[config.mk]
export PLATFORM = ihp-sg13g2
export DESIGN_NAME = mem_arbiter
export DESIGN_NICKNAME = d
export VERILOG_FILES = /design/src/rtl/mem_arbiter.sv
export SDC_FILE = /design/constraint.sdc
export NUM_CORES = 1
export LEC_CHECK = 0
export ABC_CLOCK_PERIOD_IN_PS = 860
export BUFFER_PORTS_ARGS = -buffer_cell sg13g2_buf_1
export CAP_MARGIN = 20
export CORE_MARGIN = 35
export CORE_UTILIZATION = 33
export DETAILED_ROUTE_END_ITERATION = 12
export HOLD_SLACK_MARGIN = 0.15
export PLACE_DENSITY = 0.88
export SLEW_MARGIN = 20
export SYNTH_ARGS = -nofsm -noshare
export SYNTH_HDL_FRONTEND = slang
export SYNTH_SLANG_ARGS = --single-unit
[constraint.sdc]
create_clock -name clock -period 0.86 [get_ports clock]
set_clock_uncertainty 0.2 [all_clocks]
set_input_delay 0.172 -clock clock [delete_from_list [all_inputs] [get_ports clock]]
set_output_delay 0.172 -clock clock [all_outputs]
set_load 0.01 [all_outputs]
[src/rtl/mem_arbiter.sv]
// Two-requester (instruction/data) arbiter onto a single 1-cycle-latency memory port.
// Build option ARB_ROUND_ROBIN_EN: alternate winners on contention; otherwise data has fixed priority.
//
// state   | meaning
// IDLE    | no response outstanding (pending=0)
// RESP    | a response returns this cycle to owner_q (pending=1)
module mem_arbiter (
  input  logic        clock,
  input  logic        reset,
  input  logic        i_req,
  input  logic [7:0]  i_we,
  input  logic [63:0] i_addr,
  input  logic [63:0] i_wdata,
  output logic        i_gnt,
  output logic        i_rvalid,
  output logic [63:0] i_rdata,
  input  logic        d_req,
  input  logic [7:0]  d_we,
  input  logic [63:0] d_addr,
  input  logic [63:0] d_wdata,
  output logic        d_gnt,
  output logic        d_rvalid,
  output logic [63:0] d_rdata,
  output logic        mem_en,
  output logic [7:0]  mem_we,
  output logic [63:0] mem_addr,
  output logic [63:0] mem_wdata,
  input  logic [63:0] mem_rdata,
  output logic        busy
);

  typedef enum logic {
    ST_IDLE = 1'b0,
    ST_RESP = 1'b1
  } state_e;

  localparam logic OWN_INST = 1'b0;
  localparam logic OWN_DATA = 1'b1;

  state_e state_q, state_d;
  logic   owner_q, owner_d;
  logic   last_gnt_q, last_gnt_d;
  logic   gnt_i, gnt_d, any_gnt, resp_ok;

  always_comb begin
    gnt_i = 1'b0;
    gnt_d = 1'b0;
    if (!reset) begin
      if (i_req && d_req) begin
`ifdef ARB_ROUND_ROBIN_EN
        if (last_gnt_q == OWN_INST) gnt_d = 1'b1;
        else                        gnt_i = 1'b1;
`else
        gnt_d = 1'b1;
`endif
      end else if (i_req) begin
        gnt_i = 1'b1;
      end else if (d_req) begin
        gnt_d = 1'b1;
      end
    end
    any_gnt = gnt_i | gnt_d;
  end

  always_comb begin
    mem_en    = 1'b0;
    mem_we    = '0;
    mem_addr  = '0;
    mem_wdata = '0;
    if (gnt_i) begin
      mem_en    = 1'b1;
      mem_we    = i_we;
      mem_addr  = i_addr;
      mem_wdata = i_wdata;
    end else if (gnt_d) begin
      mem_en    = 1'b1;
      mem_we    = d_we;
      mem_addr  = d_addr;
      mem_wdata = d_wdata;
    end
  end

  always_comb begin
    state_d    = state_q;
    owner_d    = owner_q;
    last_gnt_d = last_gnt_q;
    case (state_q)
      ST_IDLE: if (any_gnt) state_d = ST_RESP;
      ST_RESP: if (!any_gnt) state_d = ST_IDLE;
      default: state_d = ST_IDLE;
    endcase
    if (any_gnt) begin
      owner_d    = gnt_d ? OWN_DATA : OWN_INST;
      last_gnt_d = gnt_d ? OWN_DATA : OWN_INST;
    end
  end

  always_ff @(posedge clock) begin
    if (reset) begin
      state_q    <= ST_IDLE;
      owner_q    <= OWN_INST;
      last_gnt_q <= OWN_INST;
    end else begin
      state_q    <= state_d;
      owner_q    <= owner_d;
      last_gnt_q <= last_gnt_d;
    end
  end

  // A response still in flight when reset rises is dropped, not delivered.
  always_comb begin
    resp_ok  = (state_q == ST_RESP) && !reset;
    i_gnt    = gnt_i;
    d_gnt    = gnt_d;
    i_rvalid = resp_ok && (owner_q == OWN_INST);
    d_rvalid = resp_ok && (owner_q == OWN_DATA);
    i_rdata  = i_rvalid ? mem_rdata : '0;
    d_rdata  = d_rvalid ? mem_rdata : '0;
    busy     = (state_q == ST_RESP);
  end

endmodule

======== Word level (Yosys, flattened, before mapping) ========
Cells that the tools add are included.
W data, S select, Z words.
operators by class
  multiplexer cells ....................... 18
  bitwise logic cells ..................... 2
  reduce and logical (&&, ||, !) cells .... 5
operators by type and width
  kind                 number
  $mux W64             6
  $mux W8              2
  $mux W1              10
  $logic_and A1 B1 Y1  4
  $logic_not A1 Y1     1
  $not A1 Y1           1
  $or A1 B1 Y1         1
storage, ports and cells
  register bits ........................... 2
  bits of input ports ..................... 340
  output and inout port bits .............. 270
  logic and storage cells ................. 27

======== Longest topological paths before layout ========
Gate-level depths: netlist of the first run.
  depth in word-level cells ............... 6
  depth in mapped cells ................... 6
  depth with buffers taken out ............ 2

======== Worst setup path after synthesis of the first run ========
Ideal clock, no wire load.
  path kind ............................... in2out
  from .................................... input reset
  to ...................................... output i_rdata[14]
  data arrival time ....................... 0.639 ns
  required time ........................... 0.488 ns
  setup slack ............................. -0.151 ns
  stages on the path ...................... 6
  buffers on the path ..................... 4
  cell sequence ........................... buf_8 or2_1 buf_4 buf_16 buf_16 nor2_2
between the ends
  cells in the longest elaborated chain, start to end .. 4
ends and longest elaborated chain
  item                 RTL line  source
  start: declaration   9         input logic reset,
  $logic_not A1 Y1     112       resp_ok = (state_q == ST_RESP) && !reset;
  $logic_and A1 B1 Y1  112
  $logic_and A1 B1 Y1  115       i_rvalid = resp_ok && (owner_q == OWN_INST);
  $mux W64             117       i_rdata = i_rvalid ? mem_rdata : '0;
  end: declaration     16        output logic [63:0] i_rdata,
No other way between the ends.

======== Worst setup path in the final report of the first run ========
  from .................................... input d_req
  to ...................................... output mem_addr[48]
between the ends
  cells in the longest elaborated chain, start to end .. 6
ends and longest elaborated chain
  item                RTL line  source
  start: declaration  17        input logic d_req,
  $mux W1             58        end else if (d_req) begin
  $mux W1             56        end else if (i_req) begin
  $mux W1             49        if (i_req && d_req) begin
  $mux W1             48        if (!reset) begin
  $mux W64            75        end else if (gnt_d) begin
  $mux W64 *          70        if (gnt_i) begin
  end: declaration    26        output logic [63:0] mem_addr,
Mark *: on every way between the ends. The rest lies on a longest branch, timed or not.

==> results of run 1 <==
## layout by cell type, fill, tap and decap left out, types with 2 or more instances in the layout
cell type  Yosys  final
nand2_1      200    114
buf_1         15    385
nand2_2        0     86
buf_8         26    117
nand3b_1     136    136
a21oi_1      139      2
buf_4         17      8
buf_16         6     88
a21oi_2        0    137
tiehi          1      2
buf_2         21    258
nor2_2       100    131
## cell families (layout without fill, tap and decap cells)
family | count (synthesis) | after routing
AND/OR/NAND/NOR | 471 | 471
AO/OA/AOI/OAI | 139 | 139
buffers and inverters | 88 | 859
flip-flops | 2 | 2
other | 1 | 2
## layout make-up
cell class / count / share of cell area
timing repair buffer: 852 / 0.623
multi-input combinational: 610 / 0.365
sequential: 2 / 0.00522
clock buffer: 4 / 0.00408
inverter: 3 / 0.00180
tie: 2 / 0.000759
## repair_timing
action,in CTS,in global routing
setup buffers,23,44
setup endpoints to repair,272,272
resized for setup,504,166
pin swaps,89,64
hold endpoints to repair,1,1
## state kept, by name, indices dropped and copies added, names as in the netlist
signal   count
busy         1
owner_q      1
## cells in the mapped netlist
cell type,instances
a21oi_1,139
buf_1,15
buf_16,6
buf_2,21
buf_4,17
buf_8,26
dfrbpq_1,2
inv_1,3
nand2_1,200
nand2b_1,1
nand2b_2,1
nand3b_1,136
nor2_1,31
nor2_2,100
nor3_1,1
or2_1,1
tiehi,1
## worst reg2reg max path: stages (launching register included)
cell and delay, ns:
dfrbpq_1 0.19, buf_2 0.10, buf_1 0.07, buf_1 0.08, nand2b_1 0.08, a21oi_2 0.06
## power groups by stage
stage / registers (mW) / clock network (mW) / logic [mW]
floorplan: 0.137 / 0 / 1.44
finish: 0.140 / 0.327 / 3.90
global route: 0.141 / 0.345 / 4.00
detailed placement: 0.139 / 0 / 2.35
CTS: 0.139 / 0.327 / 3.11
global placement: 0.139 / 0 / 2.24
## metrics by stage
| stage | setup TNS, ns | hold WS, ns | cells | power [mW] | util |
|---|---|---|---|---|---|
| 6_report | -97.55 | 0.0601 | 1473 | 4.37 | 0.895 |
| 5_1_grt | -108.24 | 0.0597 | 1473 | 4.48 | 0.895 |
| 4_1_cts | -86.63 | 0.0699 | 1436 | 3.57 | 0.799 |
| 3_5_place_dp | -95.97 | 0.208 | 1409 | 2.49 | 0.643 |
| 3_3_place_gp | -86.37 | 0.208 | 1409 | 2.38 | 0.643 |
| 2_1_floorplan | -31.56 | 0.100 | 702 | 1.58 | - |
## per-layer routing
| metal | GRT usage | wire length (µm) | up-vias |
|---|---|---|---|
| Metal5 | 0.00417 | 959 | - |
| Metal3 | 0.243 | 29700 | 1361 |
| Metal1 | - | - | 3859 |
| Metal4 | 0.0279 | 13000 | 104 |
| Metal2 | 0.427 | 32700 | 4886 |
## worst max path at each step
stage          depth (start not counted)  slack, ns    start           end
4_1_cts                                5      -0.38  owner_q   i_rdata[35]
3_3_place_gp                           7      -0.40    d_req  mem_addr[40]
5_1_grt                                6      -0.50  owner_q   d_rdata[57]
3_5_place_dp                           7      -0.52    d_req  mem_addr[50]
6_report                               8      -0.46    d_req  mem_addr[48]
2_1_floorplan                          6      -0.15    reset   i_rdata[14]
==> impl_metrics.ini, run 1 <==
[status]
run_status = finished with violations
violations = negative setup slack

[final_layout]
final_net_count = 1814
insertedDiodeCount = 0
multiInputGateArea_um2 = 6970
drive_above_1_share = 0.564
num-fill-cells = 496
synthToLayoutAreaGrowth_pct = 160
finalInstanceArea_um2 = 19100
register_area_um2 = 99.8

[global_routing]
globalRoute.totalOverflow = 0
grt_first_pass_wirelength_um = 87100
antenna_violations_before_repair = 0
total_global_routing_track_utilization = 0.170
pin_count_of_the_biggest_net_entering_global_routing = 9
grt_pass1_vias = 8676

[synth]
synth_top_cell_area_share = 0.235
synth.mux.area_fraction = 0
sequential_element_share_of_the_synthesized_area = 0.0133
synthDominantAreaCellType = nand3b_1
synth_comb_area_leader = simple AND/OR/NAND/NOR gates
post_synthesis_simple_gate_area_fraction = 0.617
syn_avg_cell_area_um2 = 10.5
synthesized_area_fraction_occupied_by_ao_oa_aoi_and_oai_cells = 0.172
netlist_cell_types = 17
mappedNetlistArea_um2 = 7350
synth_xor_area_frac = 0
synth_seq_cells = 2
number_of_warnings_printed_during_yosys_synthesis = 1
netlist_instances = 701
synth_top_cells_by_area = nand3b_1 (24%), nand2_1 (20%), a21oi_1 (17%), nor2_2 (15%), buf_8 (8.3%)

[sta]
timing.final.hold_violations = 0
post-route-worst-setup-slack_ns = -0.462
final.period_utilization = 1.54
fanout_violations = 0
clock.fmax_ghz = 0.756
post_layout_minimum_cycle_time_ns = 1.32
grt_setup_unrepaired = true
slew_viol_final = 0
timing.final.setup_violations = 272
relSlewSlack = 0.932
timing_worst_slew_pin_value_ns = 0.172

[worst_setup_path]
regToRegSetupSlack_ns = -0.04
crit_required_ns = 0.49
crit_path_max_fanout = 7
worst_setup_path_end_kind = output pin
crit_path_cell_trace = buf_16 -> buf_16 -> buf_16 -> buf_16 -> buf_16 -> nand3b_1 -> a21oi_2 -> buf_2
timing.critical_path.from_type = input port
worstRegToRegCells = 5
crit_arrival_ns = 0.95
critPathKind = in -> out
critical_path.top_delay_family = buffers and inverters
cp_common_cell = buf_16
critical_path.reg2reg.endpoint = owner_q
max_stage_delay_ns = 0.17
reg2reg_from = owner_q
cp_slowest_cell = nand3b_1
worstPathBufferInverterCount = 6

[min_path]
hold_depth = 3
hold_path.class = in -> reg
whs_endpoint = owner_q
min-delay-start = reset

[clock_tree]
clock_buffer_count_from_cts = 3
post_cts_clock_slew_at_the_launch_and_capture_registers_of_the_worst_setup_and_hold_paths_ns = 0.02
htreeDepth = 1
worst_skew_pair.late_latency_ns = 0.12
tritoncts_clock_tree = done
cts_sinks = 2
clock_root_buffer = buf_8
max-clock-path-buffers = 2

[detailed_routing]
dr.pass1.iters = 5
detail_route.wirelength_um = 76400
antenna_violating_nets_post_route = 0
post_drt_via_cell_ratio = 6.93
via_count = 10200
wire_per_inst_um = 51.8
remaining_drc_errors = 0
drt_first_iter_violations = 1587

[die]
die_area_um2 = 48100
floorplan.initialDensity = 0.344
placementRows = 38
floorplan.die.height_um = 219
core-area_um2 = 21400
tap_cells = 0
die_x_um = 219
floorplan.io_pins = 610

[place]
dpl_worst_slack_ns = -0.523
io_buffer_count = 609
gp_congestion = 0.651
placement.cell_area_um2 = 13700
dp.final_hpwl_um = 50700

[run]
count_of_maximum_capacitance_violations = 0

[pwr]
cell_internal_pwr_mw = 2.52
p_leak_nw = 473
power_per_cell_area_nw_per_um2 = 228
sequentialPowerShare = 0.032
p_sw_frac = 0.423
comb_power_share = 0.893
vdd_drop_max_mv = 3.87
clockPowerShare = 0.075
net-switching-power_mw = 1.85
No activity file was read; power rests on OpenSTA's default activity.
==> run 2, diff against run 1 <==
--- a/config.mk
+++ b/config.mk
@@ -13,6 +13,7 @@
 export DETAILED_ROUTE_END_ITERATION = 12
 export HOLD_SLACK_MARGIN = 0.15
 export PLACE_DENSITY = 0.88
+export SETUP_SLACK_MARGIN = 0.02
 export SLEW_MARGIN = 20
 export SYNTH_ARGS = -nofsm -noshare
 export SYNTH_HDL_FRONTEND = slang
==> run 2 against run 1 <==
  * The flow still finishes with violations (negative setup slack)
  * Largest cell class unchanged
  * Worst setup slack better by 0.014 ns
  * Sequential cell count stayed put
  * Cell area is 4.9% lower
  * Critical endpoint is now mem_wdata[23]
  * Sequential power barely moved
  * Highest routed layer unchanged
==> impl_metrics.ini, run 2 (same netlist as run 1, synthesis figures left out) <==
[sta]
post-route-worst-setup-slack_ns = -0.449
final.setup.tns_ns = -90.17
clock.fmax_ghz = 0.764
timing.final.hold_violations = 0
timing.final.setup_violations = 272
post_layout_minimum_cycle_time_ns = 1.31
fanout_violations = 0
grt_setup_unrepaired = true
slew_viol_final = 0
relSlewSlack = 0.930
timing_worst_slew_pin_value_ns = 0.176
final.period_utilization = 1.52

[place]
io_buffer_count = 609
dpl_worst_slack_ns = -0.575
placement.cell_area_um2 = 13700
dp.final_hpwl_um = 49400
gp_congestion = 0.657

[clock_tree]
clock_root_buffer = buf_8
cts_sinks = 2
post_cts_clock_slew_at_the_launch_and_capture_registers_of_the_worst_setup_and_hold_paths_ns = 0.02
worst_skew_pair.late_latency_ns = 0.12
tritoncts_clock_tree = done
htreeDepth = 1
clock_buffer_count_from_cts = 3
cts_hold_buffers = 0
max-clock-path-buffers = 2

[worst_setup_path]
crit_required_ns = 0.49
timing.critical_path.from_type = input port
crit_path_max_fanout = 8
crit_arrival_ns = 0.94
worst_setup_path_end_kind = output pin
critPathKind = in -> out

[die]
die_area_um2 = 48100
core-area_um2 = 21400
placementRows = 38
floorplan.io_pins = 610
floorplan.initialDensity = 0.344
floorplan.die.height_um = 219
tap_cells = 0
die_x_um = 219

[final_layout]
mostFrequentLayoutCells = buf_1 (375), buf_2 (269), a21oi_2 (137)
final_net_count = 1790
insertedDiodeCount = 0
num-fill-cells = 605
synthToLayoutAreaGrowth_pct = 148
layout.cells.most_common = buf_1
drive_above_1_share = 0.562
finalInstanceArea_um2 = 18200

[detailed_routing]
detail_route.wirelength_um = 72100
remaining_drc_errors = 0
antenna_violating_nets_post_route = 0
wire_per_inst_um = 49.8
post_drt_via_cell_ratio = 6.78
drt_first_iter_violations = 1431
dr.pass1.iters = 5
via_count = 9828

[global_routing]
antenna_violations_before_repair = 0
globalRoute.totalOverflow = 0
pin_count_of_the_biggest_net_entering_global_routing = 9
grt_pass1_vias = 8545
total_global_routing_track_utilization = 0.169
grt_first_pass_wirelength_um = 86100

[pwr]
power_per_cell_area_nw_per_um2 = 226
p_leak_nw = 494
vdd_drop_max_mv = 3.27

[status]
violations = negative setup slack
run_status = finished with violations

[run]
count_of_maximum_capacitance_violations = 0

[min_path]
hold_path.class = reg -> reg
-- run 2: cell count changes in the layout (fill, tap and decap cells not counted), sizes merged --
cell / before / now
buf: 856 / 832
-- run 2: worst paths after layout --
check               start       endpoint  slack (ns)  cells after the start
hold / removal    owner_q        owner_q        0.27                      4
hold reg to reg   owner_q        owner_q        0.27                      4
setup / recovery    d_req  mem_wdata[23]       -0.45                      8
setup reg to reg  owner_q        owner_q        0.05                      4
-- run 2: final cells by class --
cell class	instances	area [µm²]	area share
multi-input cells	610	6960	0.383
repair buffers	828	11000	0.605
inverters	3	27.2	0.00150
flip-flops and latches	2	102	0.00559
clock buffers	4	78.0	0.00429
tie cells	2	14.5	0.000798
-- run 2: layer usage --
layer	part of all wire	track usage	wire, µm
Metal4	0.15	0.0342	10900
Metal2	0.44	0.419	32000
Metal3	0.40	0.241	28700
Metal5	0.0076	0.00302	547
-- run 2: critical path, cell delays in order --
cell      delay, ns
buf_16         0.06
buf_16         0.08
buf_16         0.08
buf_1          0.10
buf_8          0.09
nand3b_1       0.14
a21oi_2        0.09
buf_2          0.12
-- run 2: metrics by stage --
stage          std cells  hold WS [ns]   util  total power [mW]
2_1_floorplan        702         0.100      -              1.58
3_3_place_gp        1398         0.199  0.642              2.38
3_5_place_dp        1400         0.208  0.643              2.48
4_1_cts             1432         0.255  0.807              3.61
5_1_grt             1449         0.294  0.851              4.22
6_report            1449         0.273  0.851              4.11
-- run 2: timing repair --
action | 4_1_cts | 5_1_grt
pin swaps | 48 | 55
resized for setup | 517 | 95
setup endpoints to repair | 272 | 272
setup buffers | 29 | 21
-- run 2: where the power goes --
| group | internal [mW] | switching (mW) |
|---|---|---|
| registers | 0.134 | 0.00711 |
| clock network | 0.268 | 0.0723 |
| logic | 1.93 | 1.69 |
==> run 3, diff against run 2 <==
--- a/config.mk
+++ b/config.mk
@@ -12,6 +12,7 @@
 export CORE_UTILIZATION = 33
 export DETAILED_ROUTE_END_ITERATION = 12
 export HOLD_SLACK_MARGIN = 0.15
+export MAX_ROUTING_LAYER = Metal4
 export PLACE_DENSITY = 0.88
 export SETUP_SLACK_MARGIN = 0.02
 export SLEW_MARGIN = 20
==> run 3 against run 2 <==
  * The run still ends with negative setup slack unresolved
  * First-iteration DRC count rose by 5.2%
  * Critical path depth shrank 3
  * Cell area is 0.48% higher
  * Register-to-register slack about the same
  * Cell count shrank 0.14%
  * Worst hold slack barely moved
  * Die area unchanged
  * Count of clock-buffer cells in the layout stayed put
  * Via count increased by 0.23%
  * Total power up 0.17%
  * Combinational power barely moved
  * Sequential share of layout area about the same
  * Critical path type is now reg -> out
  * Critical endpoint is now i_rdata[20]
  * Largest power group unchanged
  * Highest routed layer is now Metal4
==> impl_metrics.ini, run 3 (same netlist as run 1, synthesis figures left out) <==
[status]
run_status = finished with violations
violations = negative setup slack

[min_path]
hold_path.class = reg -> reg
hold_depth = 4

[final_layout]
synthToLayoutAreaGrowth_pct = 149
insertedDiodeCount = 0
layout.cells.most_common = buf_1
mostFrequentLayoutCells = buf_1 (376), buf_2 (263), a21oi_2 (137)
drive_above_1_share = 0.561
final_net_count = 1788

[place]
io_buffer_count = 609
dpl_worst_slack_ns = -0.575
gp_congestion = 0.832
dp.final_hpwl_um = 49400

[detailed_routing]
via_count = 9851
detail_route.wirelength_um = 71300
drt_first_iter_violations = 1505
dr.pass1.iters = 5
wire_per_inst_um = 49.3
antenna_violating_nets_post_route = 0
post_drt_via_cell_ratio = 6.81
remaining_drc_errors = 0

[sta]
timing_worst_slew_pin_value_ns = 0.169
post_layout_minimum_cycle_time_ns = 1.29
hold_ws_ns = 0.273
final.setup.tns_ns = -88.85
post-route-worst-setup-slack_ns = -0.429
slew_viol_final = 0
grt_setup_unrepaired = true
final.period_utilization = 1.50
relSlewSlack = 0.932
timing.final.setup_violations = 272
fanout_violations = 0
timing.final.hold_violations = 0
clock.fmax_ghz = 0.776

[worst_setup_path]
crit_required_ns = 0.49
critPathKind = reg -> out
crit_arrival_ns = 0.92
worst_setup_path_end_kind = output pin
worstRegToRegCells = 4
crit_path_max_fanout = 4
timing.critical_path.from_type = flip-flop
regToRegSetupSlack_ns = 0.05

[die]
core-area_um2 = 21400
floorplan.io_pins = 610
tap_cells = 0
floorplan.initialDensity = 0.344
floorplan.die.height_um = 219
die_area_um2 = 48100
placementRows = 38
die_x_um = 219

[clock_tree]
post_cts_clock_slew_at_the_launch_and_capture_registers_of_the_worst_setup_and_hold_paths_ns = 0.02
htreeDepth = 1
clock_root_buffer = buf_8
cts_sinks = 2
clock_buffer_count_from_cts = 3
worst_skew_pair.late_latency_ns = 0.12
tritoncts_clock_tree = done
max-clock-path-buffers = 2
cts_hold_buffers = 0

[pwr]
p_sw_frac = 0.427
power_per_cell_area_nw_per_um2 = 225
comb_power_share = 0.884
power.total_mw = 4.11
vdd_drop_max_mv = 2.99
net-switching-power_mw = 1.76
clockPowerShare = 0.081
cell_internal_pwr_mw = 2.36
sequentialPowerShare = 0.034
p_leak_nw = 495

[global_routing]
grt_first_pass_wirelength_um = 87100
pin_count_of_the_biggest_net_entering_global_routing = 9
total_global_routing_track_utilization = 0.233
globalRoute.totalOverflow = 0
antenna_violations_before_repair = 0
grt_pass1_vias = 8611

[run]
count_of_maximum_capacitance_violations = 0
## run 3: final cells by class
cell class              count  area (µm²)
inverters                   3        27.2
flip-flops and latches      2         102
clock buffers               4        78.0
fillers                   582        3100
multi-input cells         610        6960
repair buffers            826       11100
tie cells                   2        14.5
## run 3: worst paths after layout
path / end / from
hold reg to reg: owner_q / owner_q
setup / recovery: i_rdata[20] / owner_q
setup reg to reg: owner_q / owner_q
hold / removal: owner_q / owner_q
## run 3: timing repair
action / in CTS / in global routing
gates resized for setup: 517 / 107
setup endpoints to repair: 272 / 272
setup buffers: 29 / 22
pin swaps: 48 / 58
gates cloned: 0 / 0
## run 3: power by group through the flow
stage                     logic (mW)  registers [mW]  clock network [mW]
after detailed placement        2.34           0.139                   0
after global placement          2.25           0.139                   0
after global routing            3.74           0.142               0.348
final                           3.64           0.141               0.335
after CTS                       3.13           0.140               0.336
after floorplan                 1.44           0.137                   0
## run 3: metal layers
layer / global-route usage / wire, µm / vias up
Metal2: 0.427 / 31400 / 4708
Metal5: - / 0 / -
Metal3: 0.245 / 29000 / 1327
Metal4: 0.0250 / 10900 / 0
Metal1: - / - / 3816
## run 3: critical path, stage by stage (launching register included)
cell and delay, ns:
dfrbpq_2 0.19, or2_2 0.18, buf_2 0.11, buf_1 0.12, nor2_2 0.08, buf_2 0.11
## run 3: metrics by stage
stage	util	cell area [µm²]	instances
2_1_floorplan	-	9140	702
3_3_place_gp	0.642	13700	1398
3_5_place_dp	0.643	13700	1400
4_1_cts	0.807	17200	1432
5_1_grt	0.855	18300	1447
6_report	0.855	18300	1447
